<file path="config.mk">
export PLATFORM = asap7
export DESIGN_NAME = uart_tx_fifo_flat
export DESIGN_NICKNAME = d
export VERILOG_FILES = /design/src/rtl/uart_tx_fifo_if.sv /design/src/rtl/uart_tx_fifo.sv /design/src/flat_wrapper.sv
export SDC_FILE = /design/constraint.sdc
export NUM_CORES = 1
export LEC_CHECK = 0
export ABC_AREA = 0
export BUFFER_PORTS_ARGS = -buffer_cell BUFx2_ASAP7_75t_R
export CAP_MARGIN = 10
export CORE_AREA = 2 2 13.2 13.4
export CORNER = BC
export DETAILED_ROUTE_END_ITERATION = 8
export DIE_AREA = 0 0 15.2 15.4
export GPL_TIMING_DRIVEN = 0
export PLACE_DENSITY = 0.62
export SYNTH_ARGS = -nofsm -noshare
export SYNTH_HDL_FRONTEND = slang
export SYNTH_SLANG_ARGS = --single-unit
</file>
<file path="constraint.sdc">
# times in ps, capacitances in fF
create_clock -name clk -period 263 [get_ports clk]
set_input_delay 13.15 -clock clk [delete_from_list [all_inputs] [get_ports clk]]
set_output_delay 13.15 -clock clk [all_outputs]
set_load 0.5 [all_outputs]
</file>
<file path="src/rtl/uart_tx_fifo_if.sv">
// Byte write channel into the UART transmitter FIFO.
// Latency: none; this is a plain signal bundle.
// Backpressure: a write happens only on a clk edge where i_tx_dv and o_tx_ready are both high.
interface uart_tx_fifo_if;
  logic       i_tx_dv;
  logic [7:0] i_tx_byte;
  logic       o_tx_ready;

  modport master (output i_tx_dv, output i_tx_byte, input o_tx_ready);
  modport slave  (input i_tx_dv, input i_tx_byte, output o_tx_ready);
endinterface

</file>
<file path="src/rtl/uart_tx_fifo.sv">
// UART transmitter with a byte FIFO. Frames are 8 data bits, optional parity, and 1 or 2 stop bits.
// Latency: a byte written into an empty FIFO while idle drives the start bit from the next edge.
// Backpressure: o_tx_ready drops while the FIFO is full, and writes made while full are dropped.
module uart_tx_fifo #(
  parameter int CLKS_PER_BIT = 87,
  parameter int FIFO_DEPTH   = 4,
  parameter int PARITY       = 0,
  parameter int STOP_BITS    = 1
) (
  input  logic                          clk,
  input  logic                          rst_n,
  uart_tx_fifo_if.slave                 tx,
  output logic                          o_tx_s,
  output logic                          o_tx_active,
  output logic                          o_tx_done,
  output logic [$clog2(FIFO_DEPTH):0]   o_fifo_count
);

  localparam int AW = $clog2(FIFO_DEPTH);
  localparam int CW = $clog2(CLKS_PER_BIT);

  typedef enum logic [2:0] {
    S_IDLE,
    S_START,
    S_DATA,
    S_PARITY,
    S_STOP
  } state_t;

  // FIFO storage. The pointers are one bit wider than the address so that full and empty can be told apart.
  logic [7:0]  mem [FIFO_DEPTH];
  logic [AW:0] wptr;
  logic [AW:0] rptr;
  logic        full;
  logic        empty;
  logic        wr_en;
  logic        pop;

  // Transmitter state.
  state_t      state;
  state_t      state_n;
  logic [CW-1:0] baud;
  logic [CW-1:0] baud_n;
  logic [2:0]  bit_idx;
  logic [2:0]  bit_idx_n;
  logic [7:0]  data;
  logic [7:0]  data_n;
  logic        tx_s_n;
  logic        active_n;
  logic        done_n;
  logic        bit_end;
  logic        par_bit;

  assign full         = (wptr[AW] != rptr[AW]) && (wptr[AW-1:0] == rptr[AW-1:0]);
  assign empty        = (wptr == rptr);
  assign tx.o_tx_ready = ~full;
  assign wr_en        = tx.i_tx_dv && !full;
  assign o_fifo_count = wptr - rptr;
  assign bit_end      = (baud == CW'(CLKS_PER_BIT - 1));
  // Even parity is the XOR of the data bits. Odd parity is that value inverted.
  assign par_bit      = (^data) ^ (PARITY == 2);

  // Write the FIFO storage. This has no reset because the pointers decide which entries are valid.
  always_ff @(posedge clk) begin
    if (wr_en) mem[wptr[AW-1:0]] <= tx.i_tx_byte;
  end

  // Update the FIFO pointers. A write and a pop in the same cycle leave the count unchanged.
  always_ff @(posedge clk or negedge rst_n) begin
    if (!rst_n) begin
      wptr <= '0;
      rptr <= '0;
    end else begin
      if (wr_en) wptr <= wptr + 1'b1;
      if (pop)   rptr <= rptr + 1'b1;
    end
  end

  // Transmitter registers. The line output is registered, and reset returns the line high at once.
  always_ff @(posedge clk or negedge rst_n) begin
    if (!rst_n) begin
      state       <= S_IDLE;
      baud        <= '0;
      bit_idx     <= '0;
      data        <= '0;
      o_tx_s      <= 1'b1;
      o_tx_active <= 1'b0;
      o_tx_done   <= 1'b0;
    end else begin
      state       <= state_n;
      baud        <= baud_n;
      bit_idx     <= bit_idx_n;
      data        <= data_n;
      o_tx_s      <= tx_s_n;
      o_tx_active <= active_n;
      o_tx_done   <= done_n;
    end
  end

  // Next-state and next-output logic for the frame sequencer.
  // Each register drives the value the line must show during the coming bit.
  always_comb begin
    state_n   = state;
    baud_n    = bit_end ? '0 : baud + CW'(1);
    bit_idx_n = bit_idx;
    data_n    = data;
    tx_s_n    = o_tx_s;
    active_n  = o_tx_active;
    done_n    = 1'b0;
    pop       = 1'b0;
    case (state)
      S_IDLE: begin
        tx_s_n   = 1'b1;
        active_n = 1'b0;
        baud_n   = '0;
        if (!empty) begin
          pop       = 1'b1;
          data_n    = mem[rptr[AW-1:0]];
          tx_s_n    = 1'b0;
          active_n  = 1'b1;
          bit_idx_n = '0;
          state_n   = S_START;
        end
      end
      S_START: begin
        if (bit_end) begin
          tx_s_n    = data[0];
          bit_idx_n = '0;
          state_n   = S_DATA;
        end
      end
      S_DATA: begin
        if (bit_end) begin
          if (bit_idx == 3'd7) begin
            bit_idx_n = '0;
            if (PARITY != 0) begin
              tx_s_n  = par_bit;
              state_n = S_PARITY;
            end else begin
              tx_s_n  = 1'b1;
              state_n = S_STOP;
            end
          end else begin
            bit_idx_n = bit_idx + 3'd1;
            tx_s_n    = data[bit_idx + 3'd1];
          end
        end
      end
      S_PARITY: begin
        if (bit_end) begin
          tx_s_n    = 1'b1;
          bit_idx_n = '0;
          state_n   = S_STOP;
        end
      end
      S_STOP: begin
        if (bit_end) begin
          if (bit_idx == 3'(STOP_BITS - 1)) begin
            done_n = 1'b1;
            if (!empty) begin
              // Start the next frame at this edge so there is no idle gap.
              pop       = 1'b1;
              data_n    = mem[rptr[AW-1:0]];
              tx_s_n    = 1'b0;
              bit_idx_n = '0;
              state_n   = S_START;
            end else begin
              tx_s_n   = 1'b1;
              active_n = 1'b0;
              state_n  = S_IDLE;
            end
          end else begin
            bit_idx_n = bit_idx + 3'd1;
          end
        end
      end
      default: begin
        state_n  = S_IDLE;
        tx_s_n   = 1'b1;
        active_n = 1'b0;
        baud_n   = '0;
      end
    endcase
  end

endmodule

</file>
<file path="src/flat_wrapper.sv">
// flat-port wrapper written by rule: the top's interface ports become plain ports
module uart_tx_fifo_flat 
#(
  parameter int CLKS_PER_BIT = 87,
  parameter int FIFO_DEPTH   = 4,
  parameter int PARITY       = 0,
  parameter int STOP_BITS    = 1
)
  (clk, rst_n, o_tx_s, o_tx_active, o_tx_done, o_fifo_count, tx_i_tx_dv, tx_i_tx_byte, tx_o_tx_ready);
  uart_tx_fifo_if tx_i ();
  input  logic clk;
  input  logic rst_n;
  output logic o_tx_s;
  output logic o_tx_active;
  output logic o_tx_done;
  output logic [$clog2(FIFO_DEPTH):0] o_fifo_count;
  input wire logic [$bits(tx_i.i_tx_dv)-1:0] tx_i_tx_dv;
  input wire logic [$bits(tx_i.i_tx_byte)-1:0] tx_i_tx_byte;
  output wire logic [$bits(tx_i.o_tx_ready)-1:0] tx_o_tx_ready;
  assign tx_i.i_tx_dv = tx_i_tx_dv;
  assign tx_i.i_tx_byte = tx_i_tx_byte;
  assign tx_o_tx_ready = tx_i.o_tx_ready;
  uart_tx_fifo #(.CLKS_PER_BIT(CLKS_PER_BIT), .FIFO_DEPTH(FIFO_DEPTH), .PARITY(PARITY), .STOP_BITS(STOP_BITS)) u_core (.clk(clk), .rst_n(rst_n), .tx(tx_i), .o_tx_s(o_tx_s), .o_tx_active(o_tx_active), .o_tx_done(o_tx_done), .o_fifo_count(o_fifo_count));
endmodule
</file>
==> results of run 1 <==
power by group through the flow:
stage / Clock, mW / Sequential (mW) / Combinational (mW)
3_5_place_dp: 0 / 0.599 / 0.484
4_1_cts: 0.268 / 0.588 / 0.493
5_1_grt: 0.279 / 0.595 / 0.514
6_report: 0.264 / 0.587 / 0.490
2_1_floorplan: 0 / 0.591 / 0.426
3_3_place_gp: 0 / 0.597 / 0.480
path summary, 6_finish.rpt:
path                       slack (ps)         endpoint
max in group asynchronous         211   u_core.data[5]
min in group clk                    3   u_core.wptr[0]
setup reg to reg                   36   u_core.data[3]
hold reg to reg                    39    u_core.o_tx_s
setup / recovery                   21  o_fifo_count[2]
hold / removal                      2    u_core.o_tx_s
layer usage:
layer | vias to the layer above | part of all wire | GRT usage
M7 | - | 0 | 0
M6 | 0 | 0 | 0
M5 | 0 | 0.022 | 0.0141
M4 | 17 | 0.072 | 0.0201
M3 | 99 | 0.52 | 0.0893
M2 | 1588 | 0.39 | 0.0932
M1 | 1220 | - | -
layout make-up:
| cell class | instances | area, um^2 | share of cell area |
|---|---|---|---|
| clock buffers | 13 | 1.41 | 0.0259 |
| multi-input cells | 212 | 21.8 | 0.400 |
| flip-flops and latches | 62 | 20.7 | 0.380 |
| clock inverters | 3 | 0.219 | 0.00401 |
| inverters | 36 | 1.57 | 0.0289 |
| well taps | 82 | 2.39 | 0.0438 |
| repair buffers | 40 | 2.92 | 0.0535 |
| tie cells | 30 | 1.31 | 0.0241 |
| plain buffers | 17 | 2.19 | 0.0401 |
cell families (layout without fill, tap and decap cells):
group                      after synthesis  in the layout  share of synthesized area
DFF                                     62             62                      0.447
adders and majority gates                1              1                    0.00441
buffers and inverters                   53            109                     0.0812
other                                    1             30                   0.000944
and+or+nand+nor                         95             95                      0.181
AOI/OAI and AO/OA                      100            100                      0.230
xor gates and xnor gates                16             16                     0.0557
stage by stage:
stage                     cell area [um^2]  setup slack [ps]  total power, mW
final                                 54.5              20.7             1.34
after global routing                  54.5              11.1             1.39
after CTS                             54.5              19.0             1.35
after detailed placement              51.2              40.0             1.08
after global placement                51.2              41.4             1.08
after floorplan                       47.6              55.1             1.02
tightest hold or removal path, stage by stage:
cell and delay, ps:
BUFx2 10, BUFx2 11, BUFx2 11, BUFx2 12, BUFx2 13
sequential cells by signal (all words and copies together) (netlist names):
signal / flops
u_core.mem: 32
u_core.data: 8
u_core.baud: 7
u_core.bit_idx: 3
u_core.rptr: 3
u_core.state: 3
u_core.wptr: 3
u_core.o_tx_active: 1
u_core.o_tx_done: 1
u_core.o_tx_s: 1
cell usage after synthesis:
cell type    count
AND3x1          14
AO21x2           5
AO221x1          2
DFFHQNx1        32
NOR2x1          33
BUFx3            1
AND4x1           2
AND5x1           1
AO211x2          2
BUFx2            8
OA211x2          9
INVx1           36
AND2x2          15
XNOR2x1          1
OA21x2          11
FAx1             1
AOI21x1          2
OA222x2          1
OAI21x1         10
OAI22x1          1
XOR2x2           6
AOI22x1          2
NAND2x1         16
OR2x2            8
TIEHIx1          1
DFFASRHQNx1     30
OR3x1            5
OA31x2           2
XNOR2x2          9
OR5x1            1
AO32x1           4
BUFx12f          3
AO21x1          49
BUFx6f           5
==> flow_metrics.env, run 1 <==
export IMPL_fillers=657
export IMPL_yosys_warnings=1
export IMPL_min_period_over_period=0.921
export IMPL_io_pins=18
export IMPL_path_delay_family="buffers and inverters"
export IMPL_clk_pin_slew_ps=18
export IMPL_postCtsSetupBuffers=0
export IMPL_maxCapViolations=0
export IMPL_drt_initial_drc_count=52
export IMPL_fmax_mhz=4130
export IMPL_final_setup_viol_count=0
export IMPL_die_h_um=15.4
export IMPL_fin_skew_ps=3.60
export IMPL_dp_cells=456
export IMPL_worst_ir_drop_vdd_mv=6.11
export IMPL_cp_max_fo=10
export IMPL_path_depth=7
export IMPL_clock_path_buffers=2
export IMPL_crit_path_frequent_cell="BUFx2"
export IMPL_yosysSeqAreaShare=0.447
export IMPL_mostFrequentLayoutCells="BUFx2 (50), AO21x1 (49), INVx1 (36)"
export IMPL_core_area_um2=123
export IMPL_wirelength_um=815
export IMPL_dpl_hpwl_um=568
export IMPL_cts_buffers=9
export IMPL_synth_top_area_share=0.245
export IMPL_finalMaxSlewViolations=0
export IMPL_syn_mean_instance_area_um2=0.141
export IMPL_synth_seq_cells=62
export IMPL_status="completed"
export IMPL_port_buffers=17
export IMPL_hold_ws_ps=2.43
export IMPL_hold_viol=0
export IMPL_synth_cells=328
export IMPL_grt_pass1_vias=2803
export IMPL_synth_area_um2=46.3
export IMPL_drive_gt1_frac=0.341
export IMPL_crit_type="register to primary output"
export IMPL_yosysUniqueCellTypes=34
export IMPL_avgViaCountPerCell=5.91
export IMPL_final_common_cell="BUFx2"
export IMPL_num_vias=2924
export IMPL_antenna_left=0
export IMPL_seqPwrFrac=0.438
export IMPL_dieWidth_um=15.2
export IMPL_internal_power_uw=920
export IMPL_rsz0062_at_grt="false"
export IMPL_wl_per_cell_um=1.65
export IMPL_start_kind="register"
export IMPL_cp_slowest_stage_delay_ps=44
export IMPL_p_leak_nw=32.2
export IMPL_cp_arrival_ps=229
export IMPL_ctsResizeCount=0
export IMPL_postLayoutCoreUtil=0.443
export IMPL_grt_max_degree=30
export IMPL_area_delta_synth_final_pct=17.7
export IMPL_power_density_nw_per_um2=24600
export IMPL_hold_class="input pin to asynchronous set/reset pin"
export IMPL_slowest_stage="DFFASRHQNx1"
export IMPL_grt_use_total=0.0443
export IMPL_critPathCaptureType="primary output"
export IMPL_max_slew_margin=0.673
export IMPL_instances_no_fill=495
export IMPL_swShare=0.314
export IMPL_wl_m3_um=421
export IMPL_finalSetupTns_ps=0
export IMPL_p_comb_frac=0.365
export IMPL_clkLatencyLatePin_ps=47
export IMPL_gp_congestion=0.511
export IMPL_cp_startpoint="u_core.rptr[0]"
export IMPL_root_buffer="BUFx4"
export IMPL_diodes=0
export IMPL_start_util=0.376
export IMPL_tightest_slew_ps=105
export IMPL_htreeDepth=3
export IMPL_rr_startpoint="u_core.baud[4]"
export IMPL_yosysTopAreaCell="DFFASRHQNx1"
export IMPL_synth_top_cells_by_area="DFFASRHQNx1 (25%), DFFHQNx1 (20%), AO21x1 (9.3%)"
export IMPL_power_switching_uw=421
export IMPL_dieArea_um2=234
export IMPL_layout_nets=420
export IMPL_worst_ep_required_time_ps=250
export IMPL_critPathBufInv=4
export IMPL_path_cells="BUFx6f -> INVx1 -> BUFx2 -> NAND2x1 -> FAx1 -> XNOR2x2 -> BUFx2"
export IMPL_drtPass1Iterations=3
export IMPL_min_period_ps=242
export IMPL_wl_m4_um=59
export IMPL_grt_overflow=0
export IMPL_num_rows=41
export IMPL_grt_pass1_wl_mm=1.33
export IMPL_reg2reg_depth=6
export IMPL_drc_errors=0
export IMPL_clkPwrFrac=0.197
export IMPL_wl_m2_um=315
export IMPL_clock_sinks=62
export IMPL_ctsHoldBuffers=23
export IMPL_cts_tree="built"
Power figures use the tool's default switching activity.
==> run 2, diff against run 1 <==
Settings changed: CORE_AREA 2 2 13.2 13.4 to 2 2 12.9 13.1, CTS_BUF_LIST from default to BUFx16f_ASAP7_75t_R, DIE_AREA 0 0 15.2 15.4 to 0 0 14.9 15.1, PLACE_DENSITY 0.62 to 0.67.
Clock period 263 ps to 220 ps, I/O delays scaled along.
==> flow_metrics.env, run 2 (synthesis results as in run 1) <==
export IMPL_status="completed"
export IMPL_tightest_slew_ps=97.5
export IMPL_die_h_um=15.1
export IMPL_num_vias=2974
export IMPL_final_common_cell="AO21x1"
export IMPL_layout_nets=412
export IMPL_crit_type="register to register"
export IMPL_wirelength_um=783
export IMPL_grt_overflow=0
export IMPL_path_cells="AND2x2 -> AND5x2 -> AO21x1 -> BUFx2 -> AO21x1 -> OA21x2"
export IMPL_max_slew_margin=0.695
export IMPL_clock_path_buffers=2
export IMPL_critPathBufInv=1
export IMPL_p_leak_nw=35.1
export IMPL_slowest_stage="DFFASRHQNx1"
export IMPL_core_area_um2=117
export IMPL_root_buffer="BUFx16f"
export IMPL_grt_pass1_wl_mm=1.33
export IMPL_drive_gt1_frac=0.333
export IMPL_start_kind="register"
export IMPL_wl_per_cell_um=1.61
export IMPL_power_density_nw_per_um2=35100
export IMPL_final_setup_viol_count=0
export IMPL_fin_skew_ps=3.61
export IMPL_postLayoutCoreUtil=0.485
export IMPL_ff_latch_area_um2=20.7
export IMPL_area_delta_synth_final_pct=22.0
export IMPL_critPathCaptureType="register"
export IMPL_clkLatencyLatePin_ps=38
export IMPL_final_area_um2=56.5
export IMPL_mostFrequentLayoutCells="AO21x1 (49), INVx1 (35), BUFx2 (33), NOR2x1 (33), DFFHQNx1 (32)"
export IMPL_drc_errors=0
export IMPL_clk_pin_slew_ps=9
export IMPL_dpl_hpwl_um=559
export IMPL_dieWidth_um=14.9
export IMPL_dieArea_um2=225
export IMPL_diodes=0
export IMPL_cp_max_fo=10
export IMPL_start_util=0.397
export IMPL_drt_initial_drc_count=69
export IMPL_grt_pass1_vias=2918
export IMPL_worst_ep_required_time_ps=241
export IMPL_finalMaxSlewViolations=0
export IMPL_dp_cells=454
export IMPL_grt_use_total=0.0450
export IMPL_path_delay_family="compound AO/OA/AOI/OAI gates"
export IMPL_cp_slowest_stage_delay_ps=47
export IMPL_min_period_over_period=0.963
export IMPL_io_pins=18
export IMPL_num_rows=40
export IMPL_fmax_mhz=4720
export IMPL_min_period_ps=212
export IMPL_hold_class="input pin to asynchronous set/reset pin"
export IMPL_clock_sinks=62
export IMPL_grt_max_degree=31
export IMPL_worst_slack_ps=8.07
export IMPL_cts_buffers=9
export IMPL_cp_startpoint="u_core.baud[5]"
export IMPL_rsz0062_at_grt="false"
export IMPL_multiInputGateArea_um2=22.0
export IMPL_gp_congestion=0.537
export IMPL_maxCapViolations=0
export IMPL_hold_viol=0
export IMPL_dpl_cell_area_um2=51.2
export IMPL_worst_ir_drop_vdd_mv=8.52
export IMPL_antenna_left=0
export IMPL_instances_no_fill=485
export IMPL_pre_cts_ws_ps=-1.57
export IMPL_rr_startpoint="u_core.baud[5]"
export IMPL_drtPass1Iterations=3
export IMPL_fillers=585
export IMPL_port_buffers=17
export IMPL_avgViaCountPerCell=6.13
export IMPL_largest_register_ffs=32
export IMPL_cts_tree="built"
export IMPL_cp_arrival_ps=233
export IMPL_crit_path_frequent_cell="AO21x1"
export IMPL_htreeDepth=3
[run 2: changes by cell type in the layout (fill, tap and decap cells not counted), moves of 2 or more]
cell	previous run	this run
BUFx4	9	0
BUFx2	50	33
BUFx3	1	7
INVx5	0	2
BUFx16f	0	11
[run 2: layer usage]
layer  vias up  routed length (um)  track usage
M1        1203                   -            -
M2        1654                 320       0.0951
M3          94                 399       0.0938
M4          23                  42       0.0144
M5           0                  20       0.0148
M6           0                   0            0
M7           -                   0            0
[run 2: repair_timing]
item                       in CTS  in global routing
pin swaps                       0                  1
hold endpoints to repair       61                  0
gates resized for setup         4                  2
hold buffers                    9                  0
setup endpoints to repair      11                 11
setup buffers                   1                  6
[run 2: power breakdown]
part | switching [mW] | internal [mW]
Sequential | 0.0941 | 0.603
Clock | 0.226 | 0.466
Combinational | 0.249 | 0.347
[run 2: cell type report]
| type | instances | share of cell area |
|---|---|---|
| Clock buffer | 11 | 0.0624 |
| Sequential cell | 62 | 0.366 |
| Clock inverter | 5 | 0.00748 |
| Inverter | 36 | 0.0281 |
| Multi-Input combinational cell | 212 | 0.389 |
| Tap cell | 80 | 0.0413 |
| Tie cell | 30 | 0.0232 |
| Timing Repair Buffer | 33 | 0.0444 |
| Buffer | 16 | 0.0379 |
[run 2: worst paths after layout]
path / to / depth (start not counted) / slack, ps
worst min-delay path: u_core.baud[6] / 2 / 1
min in group clk: u_core.mem[3][7] / 3 / 3
worst min register to register: u_core.o_tx_s / 1 / 39
worst max register to register: u_core.data[3] / 6 / 8
worst max-delay path: u_core.data[3] / 6 / 8
max in group asynchronous: u_core.o_tx_s / 2 / 176
[run 2: through the flow]
| step | setup TNS (ps) | total power [mW] | hold slack [ps] |
|---|---|---|---|
| 2_1_floorplan | 0 | 1.22 | -14.8 |
| 3_3_place_gp | -3.64 | 1.29 | 30.0 |
| 3_5_place_dp | -7.30 | 1.29 | 30.6 |
| 4_1_cts | 0 | 1.99 | 0.963 |
| 5_1_grt | 0 | 2.04 | 3.13 |
| 6_report | 0 | 1.98 | 1.44 |
==> run 3, diff against run 2 <==
Settings changed: CORE_AREA 2 2 12.9 13.1 to 2 2 11.8 12, DIE_AREA 0 0 14.9 15.1 to 0 0 13.8 14, PLACE_DENSITY 0.67 to 0.77.
==> flow_metrics.env, run 3 (synthesis results as in run 1) <==
export IMPL_status="completed"
export IMPL_num_rows=36
export IMPL_grt_max_degree=31
export IMPL_layout_nets=409
export IMPL_core_area_um2=94.5
export IMPL_hold_viol=0
export IMPL_critPathCaptureType="register"
export IMPL_antenna_left=0
export IMPL_cp_startpoint="u_core.baud[1]"
export IMPL_grt_use_total=0.0503
export IMPL_clock_sinks=62
export IMPL_dpl_cell_area_um2=50.9
export IMPL_wl_per_cell_um=1.61
export IMPL_clkLatencyLatePin_ps=39
export IMPL_final_common_cell="AO21x1"
export IMPL_clock_path_buffers=2
export IMPL_htreeDepth=3
export IMPL_num_vias=2970
export IMPL_drc_errors=0
export IMPL_hold_class="input pin to asynchronous set/reset pin"
export IMPL_finalPower_mw=2.01
export IMPL_gp_congestion=0.526
export IMPL_grt_overflow=0
export IMPL_crit_type="register to register"
export IMPL_largest_register_ffs=32
export IMPL_cp_max_fo=10
export IMPL_cts_buffers=9
export IMPL_cts_tree="built"
export IMPL_wirelength_um=762
export IMPL_start_util=0.490
export IMPL_avgViaCountPerCell=6.27
export IMPL_grt_pass1_vias=2874
export IMPL_grt_pass1_wl_mm=1.29
export IMPL_tightest_slew_ps=98.3
export IMPL_p_leak_nw=35.0
export IMPL_dieWidth_um=13.8
export IMPL_area_delta_synth_final_pct=21.4
export IMPL_maxCapViolations=0
export IMPL_finalSetupTns_ps=0
export IMPL_final_setup_viol_count=0
export IMPL_cp_arrival_ps=235
export IMPL_drtPass1Iterations=3
export IMPL_io_pins=18
export IMPL_rsz0062_at_grt="false"
export IMPL_max_slew_margin=0.693
export IMPL_mostFrequentLayoutCells="AO21x1 (49), INVx1 (36), BUFx2 (33), NOR2x1 (33), DFFHQNx1 (32)"
export IMPL_die_h_um=14
export IMPL_final_area_um2=56.2
export IMPL_port_buffers=17
export IMPL_worst_ep_required_time_ps=241
export IMPL_fmax_mhz=4660
export IMPL_diodes=0
export IMPL_finalMaxSlewViolations=0
export IMPL_start_kind="register"
export IMPL_dieArea_um2=193
export IMPL_worst_ir_drop_vdd_mv=9.35
export IMPL_clk_pin_slew_ps=9
export IMPL_min_period_over_period=0.976
export IMPL_rr_startpoint="u_core.baud[1]"
export IMPL_root_buffer="BUFx16f"
export IMPL_drive_gt1_frac=0.326
export IMPL_fin_skew_ps=5.18
export IMPL_drt_initial_drc_count=48
export IMPL_dpl_hpwl_um=551
export IMPL_power_density_nw_per_um2=35800
export IMPL_min_period_ps=215
run 3: cell types whose count changed in the layout (fill, tap and decap cells not counted), sizes merged:
cell,previous run,this run
BUF,60,58
INV,41,40
run 3: report_power, final:
part           leakage (nW)  internal [mW]  switching (mW)
registers              8.40          0.603          0.0986
clock network          4.17          0.504           0.226
logic                  22.4          0.340           0.244
run 3: per-layer routing:
layer / wire [um] / share of wire / global-route usage
M7: 0 / 0 / 0
M6: 0 / 0 / 0
M5: 17 / 0.022 / 0.0182
M4: 49 / 0.064 / 0.0167
M3: 403 / 0.53 / 0.109
M2: 290 / 0.38 / 0.100
run 3: area by class of cell:
cell class              instances  area (um^2)
flip-flops and latches         62         20.7
tie cells                      30         1.31
clock buffers                  12         3.85
inverters                      36         1.57
clock inverters                 4        0.350
fillers                       460         38.2
plain buffers                  16         2.11
multi-input cells             212         22.0
repair buffers                 30         2.25
well taps                      72         2.10
run 3: worst max-delay path, cell delays in order (launching register included):
cell and delay, ps:
DFFASRHQNx1 53, NOR2x1 14, AND5x2 42, AO21x1 27, BUFx2 28, AO21x1 16, OA21x2 16
run 3: per-stage QoR:
step	hold slack (ps)	instances	util	setup WS, ps
2_1_floorplan	-14.8	357	-	12.1
3_3_place_gp	30.0	446	0.539	-0.410
3_5_place_dp	30.3	446	0.539	-0.976
4_1_cts	2.11	472	0.594	1.20
5_1_grt	1.23	474	0.595	0.592
6_report	0.617	474	0.595	5.37
run 3: final timing paths:
| check | to | slack, ps | cells after the start |
|---|---|---|---|
| setup / recovery | u_core.data[3] | 5 | 6 |
| hold / removal | u_core.baud[1] | 0.6 | 2 |
| setup reg to reg | u_core.data[3] | 5 | 6 |
| hold reg to reg | u_core.o_tx_s | 39 | 1 |
| max in group asynchronous | u_core.o_tx_s | 175 | 2 |
| min in group clk | u_core.mem[2][7] | 1 | 3 |
run 3: timing repair:
action	in CTS	in global routing
cloned	0	0
pin swaps	0	1
hold endpoints to repair	59	0
hold buffers	9	0
setup buffers	1	3
resized for setup	2	2
endpoints found under the setup margin	11	11
